## src/rtl/nios_system_cpu_dct_ctrl_pkg.sv

```systemverilog
// Purpose: shared constants, FSM state type and packed output word for the
//          Nios OCI debug-capture-trace packer.
// Contents: SYM_W/DEPTH/BUF_W/CNT_W widths, dct_state_e, dct_word_t.
package nios_dct_pkg;

  localparam int unsigned SYM_W = 2;
  localparam int unsigned DEPTH = 15;
  localparam int unsigned BUF_W = SYM_W * DEPTH;
  localparam int unsigned CNT_W = 4;

  typedef enum logic [2:0] {
    IDLE,
    FILL,
    HOLD,
    DRAIN,
    ENDED
  } dct_state_e;

  // One packed word as handed downstream.
  typedef struct packed {
    logic [CNT_W-1:0] count;
    logic [BUF_W-1:0] data;
  } dct_word_t;

endpackage

```

## src/rtl/nios_system_cpu_dct_ctrl_if.sv

```systemverilog
// Purpose: symbol-in / packed-word-out handshake bundle of the DCT packer.
// Signals: sym_valid/sym_data/sym_ready (symbol link),
//          out_valid/out_ready/out_data/out_count (packed word link).
// Modports: master = trace source + downstream sink, slave = packer.
interface nios_system_cpu_dct_ctrl_if;
  import nios_dct_pkg::*;

  logic             sym_valid;
  logic [SYM_W-1:0] sym_data;
  logic             sym_ready;
  logic             out_valid;
  logic             out_ready;
  logic [BUF_W-1:0] out_data;
  logic [CNT_W-1:0] out_count;

  modport master (
    output sym_valid, sym_data, out_ready,
    input  sym_ready, out_valid, out_data, out_count
  );

  modport slave (
    input  sym_valid, sym_data, out_ready,
    output sym_ready, out_valid, out_data, out_count
  );

endinterface

```

## src/rtl/nios_system_cpu_dct_outreg.sv

```systemverilog
// Purpose: valid/ready holding register for completed packed words.
// Ports: clk, reset (async, active-high); load/word_in from the packer;
//        out_ready from downstream; out_valid/word_out held until taken;
//        free_c is high when a new word may be loaded this cycle.
module nios_system_cpu_dct_outreg
  import nios_dct_pkg::*;
(
  input  logic      clk,
  input  logic      reset,
  input  logic      load,
  input  dct_word_t word_in,
  input  logic      out_ready,
  output logic      out_valid,
  output dct_word_t word_out,
  output logic      free_c
);

  assign free_c = ~out_valid | out_ready;

  // Load has priority; the caller only loads when free_c is high.
  always_ff @(posedge clk or posedge reset) begin
    if (reset) begin
      out_valid <= 1'b0;
      word_out  <= '0;
    end else if (load) begin
      out_valid <= 1'b1;
      word_out  <= word_in;
    end else if (out_ready) begin
      out_valid <= 1'b0;
    end
  end

endmodule

```

## src/rtl/nios_system_cpu_dct_ctrl.sv

```systemverilog
// Purpose: packs 2-bit trace symbols into 15-symbol words, hands them to the
//          output register, sequences flushes and the end-of-test drain.
// Ports: clk, reset (async, active-high); trace_en, flush, test_ending,
//        overflow_clr controls; bus (slave) carries the symbol and word
//        handshakes; dct_buffer/dct_count expose the live fill buffer;
//        overflow (sticky drop flag); test_has_ended (sticky drain done).
module nios_system_cpu_dct_ctrl
  import nios_dct_pkg::*;
#(
  parameter bit DROP_ON_FULL = 1'b0
) (
  input  logic                       clk,
  input  logic                       reset,
  input  logic                       trace_en,
  input  logic                       flush,
  input  logic                       test_ending,
  input  logic                       overflow_clr,
  nios_system_cpu_dct_ctrl_if.slave  bus,
  output logic [BUF_W-1:0]           dct_buffer,
  output logic [CNT_W-1:0]           dct_count,
  output logic                       overflow,
  output logic                       test_has_ended
);

  localparam logic [CNT_W-1:0] FULL_CNT = CNT_W'(DEPTH);

  dct_state_e       state_q, state_d;
  logic [BUF_W-1:0] buf_q, buf_d, merged_buf;
  logic [CNT_W-1:0] cnt_q, cnt_d, merged_cnt;
  logic             flush_req_q, flush_req_d;
  logic             overflow_q, overflow_d;
  logic             full, active, free_c, ready, accept, fits;
  logic             force_flush, handoff, drop;
  logic             out_valid;
  dct_word_t        load_word, out_word;

  nios_system_cpu_dct_outreg u_outreg (
    .clk       (clk),
    .reset     (reset),
    .load      (handoff),
    .word_in   (load_word),
    .out_ready (bus.out_ready),
    .out_valid (out_valid),
    .word_out  (out_word),
    .free_c    (free_c)
  );

  assign bus.sym_ready  = ready;
  assign bus.out_valid  = out_valid;
  assign bus.out_data   = out_word.data;
  assign bus.out_count  = out_word.count;
  assign dct_buffer     = buf_q;
  assign dct_count      = cnt_q;
  assign overflow       = overflow_q;
  assign test_has_ended = (state_q == ENDED);

  // Accept/handoff decision, next fill buffer and next FSM state.
  always_comb begin
    state_d     = state_q;
    buf_d       = buf_q;
    cnt_d       = cnt_q;
    merged_buf  = buf_q;
    merged_cnt  = cnt_q;
    flush_req_d = 1'b0;
    overflow_d  = overflow_q;
    load_word   = '0;

    full   = (cnt_q == FULL_CNT);
    active = (state_q != DRAIN) && (state_q != ENDED);
    // A full buffer can still take a symbol when it is handed off this cycle.
    ready  = ~reset & trace_en & ~test_ending & active & (~full | free_c | DROP_ON_FULL);
    accept = bus.sym_valid & ready;
    fits   = accept & ~full;

    if (fits) begin
      merged_buf[SYM_W * 32'(cnt_q) +: SYM_W] = bus.sym_data;
      merged_cnt = cnt_q + CNT_W'(1);
    end

    force_flush = flush | flush_req_q | test_ending | (state_q == DRAIN);
    handoff     = (merged_cnt != '0) & ((merged_cnt == FULL_CNT) | force_flush) & free_c;
    drop        = accept & full & ~handoff;

    load_word.count = merged_cnt;
    load_word.data  = merged_buf;

    buf_d = merged_buf;
    cnt_d = merged_cnt;
    if (handoff) begin
      buf_d = '0;
      cnt_d = '0;
      // Symbol taken while full starts the next word.
      if (accept & full) begin
        buf_d[SYM_W-1:0] = bus.sym_data;
        cnt_d            = CNT_W'(1);
      end
    end

    // Pending flushes merge; an empty buffer has nothing to flush.
    flush_req_d = (flush | flush_req_q) & ~handoff & (merged_cnt != '0);
    overflow_d  = drop | (overflow_q & ~overflow_clr);

    case (state_q)
      ENDED: state_d = ENDED;
      DRAIN: if (~out_valid && (cnt_q == '0)) state_d = ENDED;
      default: begin
        if (test_ending)                              state_d = DRAIN;
        else if (handoff | (out_valid & ~bus.out_ready)) state_d = HOLD;
        else if (cnt_d != '0)                         state_d = FILL;
        else                                          state_d = IDLE;
      end
    endcase
  end

  always_ff @(posedge clk or posedge reset) begin
    if (reset) begin
      state_q     <= IDLE;
      buf_q       <= '0;
      cnt_q       <= '0;
      flush_req_q <= 1'b0;
      overflow_q  <= 1'b0;
    end else begin
      state_q     <= state_d;
      buf_q       <= buf_d;
      cnt_q       <= cnt_d;
      flush_req_q <= flush_req_d;
      overflow_q  <= overflow_d;
    end
  end

endmodule

```

## src/flat_wrapper.sv

```systemverilog
// flat-port wrapper written by rule: the top's interface ports become plain ports
module nios_system_cpu_dct_ctrl_flat import nios_dct_pkg::*;
#(
  parameter bit DROP_ON_FULL = 1'b0
)
  (clk, reset, trace_en, flush, test_ending, overflow_clr, dct_buffer, dct_count, overflow, test_has_ended, bus_sym_valid, bus_sym_data, bus_out_ready, bus_sym_ready, bus_out_valid, bus_out_data, bus_out_count);
  nios_system_cpu_dct_ctrl_if bus_i ();
  input  logic clk;
  input  logic reset;
  input  logic trace_en;
  input  logic flush;
  input  logic test_ending;
  input  logic overflow_clr;
  output logic [BUF_W-1:0] dct_buffer;
  output logic [CNT_W-1:0] dct_count;
  output logic overflow;
  output logic test_has_ended;
  input wire logic [$bits(bus_i.sym_valid)-1:0] bus_sym_valid;
  input wire logic [$bits(bus_i.sym_data)-1:0] bus_sym_data;
  input wire logic [$bits(bus_i.out_ready)-1:0] bus_out_ready;
  output wire logic [$bits(bus_i.sym_ready)-1:0] bus_sym_ready;
  output wire logic [$bits(bus_i.out_valid)-1:0] bus_out_valid;
  output wire logic [$bits(bus_i.out_data)-1:0] bus_out_data;
  output wire logic [$bits(bus_i.out_count)-1:0] bus_out_count;
  assign bus_i.sym_valid = bus_sym_valid;
  assign bus_i.sym_data = bus_sym_data;
  assign bus_i.out_ready = bus_out_ready;
  assign bus_sym_ready = bus_i.sym_ready;
  assign bus_out_valid = bus_i.out_valid;
  assign bus_out_data = bus_i.out_data;
  assign bus_out_count = bus_i.out_count;
  nios_system_cpu_dct_ctrl #(.DROP_ON_FULL(DROP_ON_FULL)) u_core (.clk(clk), .reset(reset), .trace_en(trace_en), .flush(flush), .test_ending(test_ending), .overflow_clr(overflow_clr), .bus(bus_i), .dct_buffer(dct_buffer), .dct_count(dct_count), .overflow(overflow), .test_has_ended(test_has_ended));
endmodule
```

## config.mk

```make
export PLATFORM = ihp-sg13g2
export DESIGN_NAME = nios_system_cpu_dct_ctrl_flat
export DESIGN_NICKNAME = d
export VERILOG_FILES = /design/src/rtl/nios_system_cpu_dct_ctrl_pkg.sv /design/src/rtl/nios_system_cpu_dct_ctrl_if.sv /design/src/rtl/nios_system_cpu_dct_outreg.sv /design/src/rtl/nios_system_cpu_dct_ctrl.sv /design/src/flat_wrapper.sv
export SDC_FILE = /design/constraint.sdc
export NUM_CORES = 1
export LEC_CHECK = 0
export BUFFER_PORTS_ARGS = -buffer_cell sg13g2_buf_2
export CAP_MARGIN = 0
export CORE_ASPECT_RATIO = 0.9
export CORE_UTILIZATION = 50
export CTS_CLUSTER_DIAMETER = 80
export DETAILED_ROUTE_END_ITERATION = 10
export PLACE_DENSITY = 0.76
export SYNTH_ARGS = -nofsm -noshare
export SYNTH_HDL_FRONTEND = slang
export SYNTH_SLANG_ARGS = --single-unit
export TNS_END_PERCENT = 20
```

## constraint.sdc

```tcl
create_clock -name clk -period 2.6 [get_ports clk]
set_input_delay 0.52 -clock clk [delete_from_list [all_inputs] [get_ports clk]]
set_output_delay 0.52 -clock clk [all_outputs]
set_load 0.05 [all_outputs]
```

==> flow_metrics.tcl <==
set metrics [dict create \
    status "finished, violations left" \
    violations "max-fanout violations" \
    layout.nets 398 \
    dp.cells 369 \
    antenna_left 0 \
    drv_fanout 1 \
    vias_per_cell 6.14 \
    routed_wl_mm 11.7 \
    wl_metal2_mm 6.25 \
    p_int_mw 2.18 \
    netlist_area_sq_um 6160 \
    root_buffer "buf_4" \
    setup_viol 0 \
    critPathKind "reg2out" \
    grt_use_metal3_pct 11.9 \
    crit_arrival_ns 1.34 \
    h-tree-depth 4 \
    vdd_ir_drop_max_mv 3.89 \
    fin_cells 392 \
    path_clk_slew_ns 0.03 \
    core_sq_um 11900 \
    hold_buffers 0 \
    worstSetupEndpointType "output pin" \
    grt_max_degree 17 \
    wl_per_cell_um 29.8 \
    cts_setup_buffers 0 \
    gp_congestion 0.496 \
    fin_util_pct 61.1 \
    syn_avg_cell_area_sq_um 22.6 \
    grt_busiest_layer "Metal2" \
    finalHoldViolCount 0 \
    dp_hpwl_mm 9.14 \
    well_tap_count 0 \
    clockBufferDepth 2 \
    vias 2408 \
    numCtsBuffers 17 \
    relSlewSlack_pct 86.0 \
    tightest_slew_ns 0.351 \
    drive_gt1_share_pct 25.8 \
    leakage_nw 337 \
    rows 27 \
    n_fill_cell 594 \
    drtIter0Drc 113 \
    diodes 0 \
    ys_ff_latch 74 \
    powerDensity_nw_per_um2 367 \
    drt_drc_violations_left 0 \
    grt_usage_pct 7.62 \
    tns_ns 0 \
    slew_violations 0 \
    ios 82 \
    period_needed_ns 1.86 \
    clk_latency_ns 0.33 \
    clock_skew_ns 0.00674 \
    pwr-share-comb_pct 9.8 \
    cp_data_required_time_ns 2.08 \
    ys_warn_count 1 \
    die-area_sq_um 21300 \
    cts_resized 0 \
    antenna_found_initial 0 \
    grtUsagemetal2_pct 19.7 \
    synth_nets 283 \
    cts_tree "built" \
    grt_pass1_wl_mm 17.9 \
    rsz0062_at_grt "false" \
    dr.pass1.iters 4 \
    ys_types 27 \
    max_clock_freq_mhz 537 \
    cts.sinks 74 \
    worstPathMaxFanout 8 \
    maxCapViolations 0 \
    syn_to_final_growth_pct 18.2 \
    p_seq_share_pct 61.3 \
    seq_area_frac_synth_pct 58.9 \
    grt_overflow 0 \
    start_util_pct 51.7 \
    die_h_um 140 \
    io_buffers 81 \
    power_mw 2.67 \
    metal3_length_mm 5.15 \
    grt_pass1_vias 2546 \
    synthCells 273 \
    switching_share_pct 18.5 \
    hold_class "reg2reg" \
    use_metal4_pct 0 \
    clockPowerShare_pct 28.8 \
    cp-start-kind "flip-flop" \
    netSwitchingPower_uw 495 \
    routed-wl-metal4_um 257 \
    period_share_pct 71.6 \
    die_w_um 152 \
]
[power groups by stage]
| stage | clock (mW) | combinational [mW] | sequential [mW] |
|---|---|---|---|
| 2_1_floorplan | 0 | 0.154 | 1.71 |
| 3_3_place_gp | 0 | 0.260 | 1.65 |
| 3_5_place_dp | 0 | 0.263 | 1.66 |
| 4_1_cts | 0.782 | 0.264 | 1.64 |
| 5_1_grt | 0.825 | 0.283 | 1.64 |
| 6_report | 0.771 | 0.262 | 1.64 |
[sequential cells by signal, indices dropped and copies added, names as in the netlist]
| signal | count |
|---|---|
| u_core.u_outreg.word_out | 34 |
| u_core.overflow | 1 |
| u_core.dct_buffer | 30 |
| u_core.dct_count | 4 |
| u_core.state_q | 3 |
| u_core.u_outreg.out_valid | 1 |
| u_core.flush_req_q | 1 |
[cell type report]
cell class              instances  area [sq um]  share of cell area (%)
multi-input cells             181          2260                    31.1
inverters                       6          32.7                   0.449
flip-flops and latches         74          3630                    49.8
clock buffers                  17           392                    5.39
clock inverters                 6          32.7                   0.449
repair buffers                108           934                    12.8
[worst paths after layout]
kind / startpoint / endpoint / slack [ns] / cells after the start
setup / recovery: u_core.dct_count[0] / bus_sym_ready / 0.74 / 6
hold / removal: u_core.overflow / u_core.overflow / 0.27 / 1
setup reg to reg: u_core.state_q[1] / u_core.u_outreg.word_out[29] / 0.88 / 7
hold reg to reg: u_core.overflow / u_core.overflow / 0.27 / 1
max in group asynchronous: reset / u_core.u_outreg.word_out[5] / 1.37 / 5
min in group asynchronous: reset / u_core.u_outreg.word_out[27] / 0.57 / 2
[logic make-up (layout without fill, tap and decap cells)]
kind of cell	after synthesis	count (layout)	share of synthesized area [%]
flip-flops	74	74	58.9
AO/OA/AOI/OAI	18	18	2.86
multiplexers	63	63	18.6
AND/OR/NAND/NOR	99	99	15.1
XOR/XNOR	1	1	0.236
buffers and inverters	18	137	4.39
[layout by cell type, fill, tap and decap left out]
cell type and n:
nor3_1 5, inv_1 12, nor2_1 8, nor4_1 9, or3_1 1, nand3_1 5
nand2b_1 9, and3_1 3, a21o_2 1, xnor2_1 1, and2_1 33, nand3b_1 3
nand2_1 8, mux2_1 63, buf_2 83, dfrbpq_1 74, o21ai_1 9, buf_4 1
a21oi_1 6, buf_1 25, or4_1 1, or2_1 1, nand4_1 6, a21o_1 2
buf_8 16, nor2b_1 7
[critical path, cell delays in order, from the launching register on]
cell and delay, ns:
dfrbpq_1 0.18, buf_1 0.15, nand4_1 0.25, nand2b_1 0.18, nand2_1 0.07, nor2_1 0.05, buf_2 0.14
[cell usage after synthesis]
| cell | instances | share of area, % |
|---|---|---|
| mux2_1 | 63 | 19 |
| buf_4 | 2 | 0.47 |
| nand3_1 | 5 | 0.74 |
| o21ai_1 | 9 | 1.3 |
| nand2_1 | 8 | 0.94 |
| nand2b_1 | 9 | 1.3 |
| inv_1 | 6 | 0.53 |
| xnor2_1 | 1 | 0.24 |
| and3_1 | 3 | 0.62 |
| nor4_1 | 9 | 1.6 |
| a21o_2 | 1 | 0.24 |
| buf_8 | 1 | 0.38 |
| or2_1 | 1 | 0.15 |
| or3_1 | 1 | 0.21 |
| buf_16 | 3 | 2.2 |
| nor3_1 | 5 | 0.74 |
| nand3b_1 | 3 | 0.62 |
| nor2_1 | 8 | 0.94 |
| nor2b_1 | 7 | 1.0 |
| dfrbpq_1 | 74 | 59 |
| buf_1 | 3 | 0.35 |
| nand4_1 | 6 | 1.1 |
| or4_1 | 1 | 0.24 |
| a21oi_1 | 6 | 0.88 |
| buf_2 | 3 | 0.44 |
| and2_1 | 33 | 4.9 |
| a21o_1 | 2 | 0.41 |
[through the flow]
step                area (sq um)  hold slack (ns)  setup slack [ns]
floorplan                   6160            0.297             0.584
global placement            6850            0.263             0.630
detailed placement          6850            0.266             0.560
CTS                         7280            0.276             0.737
global route                7280            0.275             0.605
finish                      7280            0.270             0.739
[layer usage]
layer | part of all wire [%] | vias to the layer above
Metal3 | 44 | 51
Metal2 | 54 | 1109
Metal4 | 2.2 | 2
Metal5 | 0.13 | -
Metal1 | - | 1246
(Power assumes the default switching activity.)
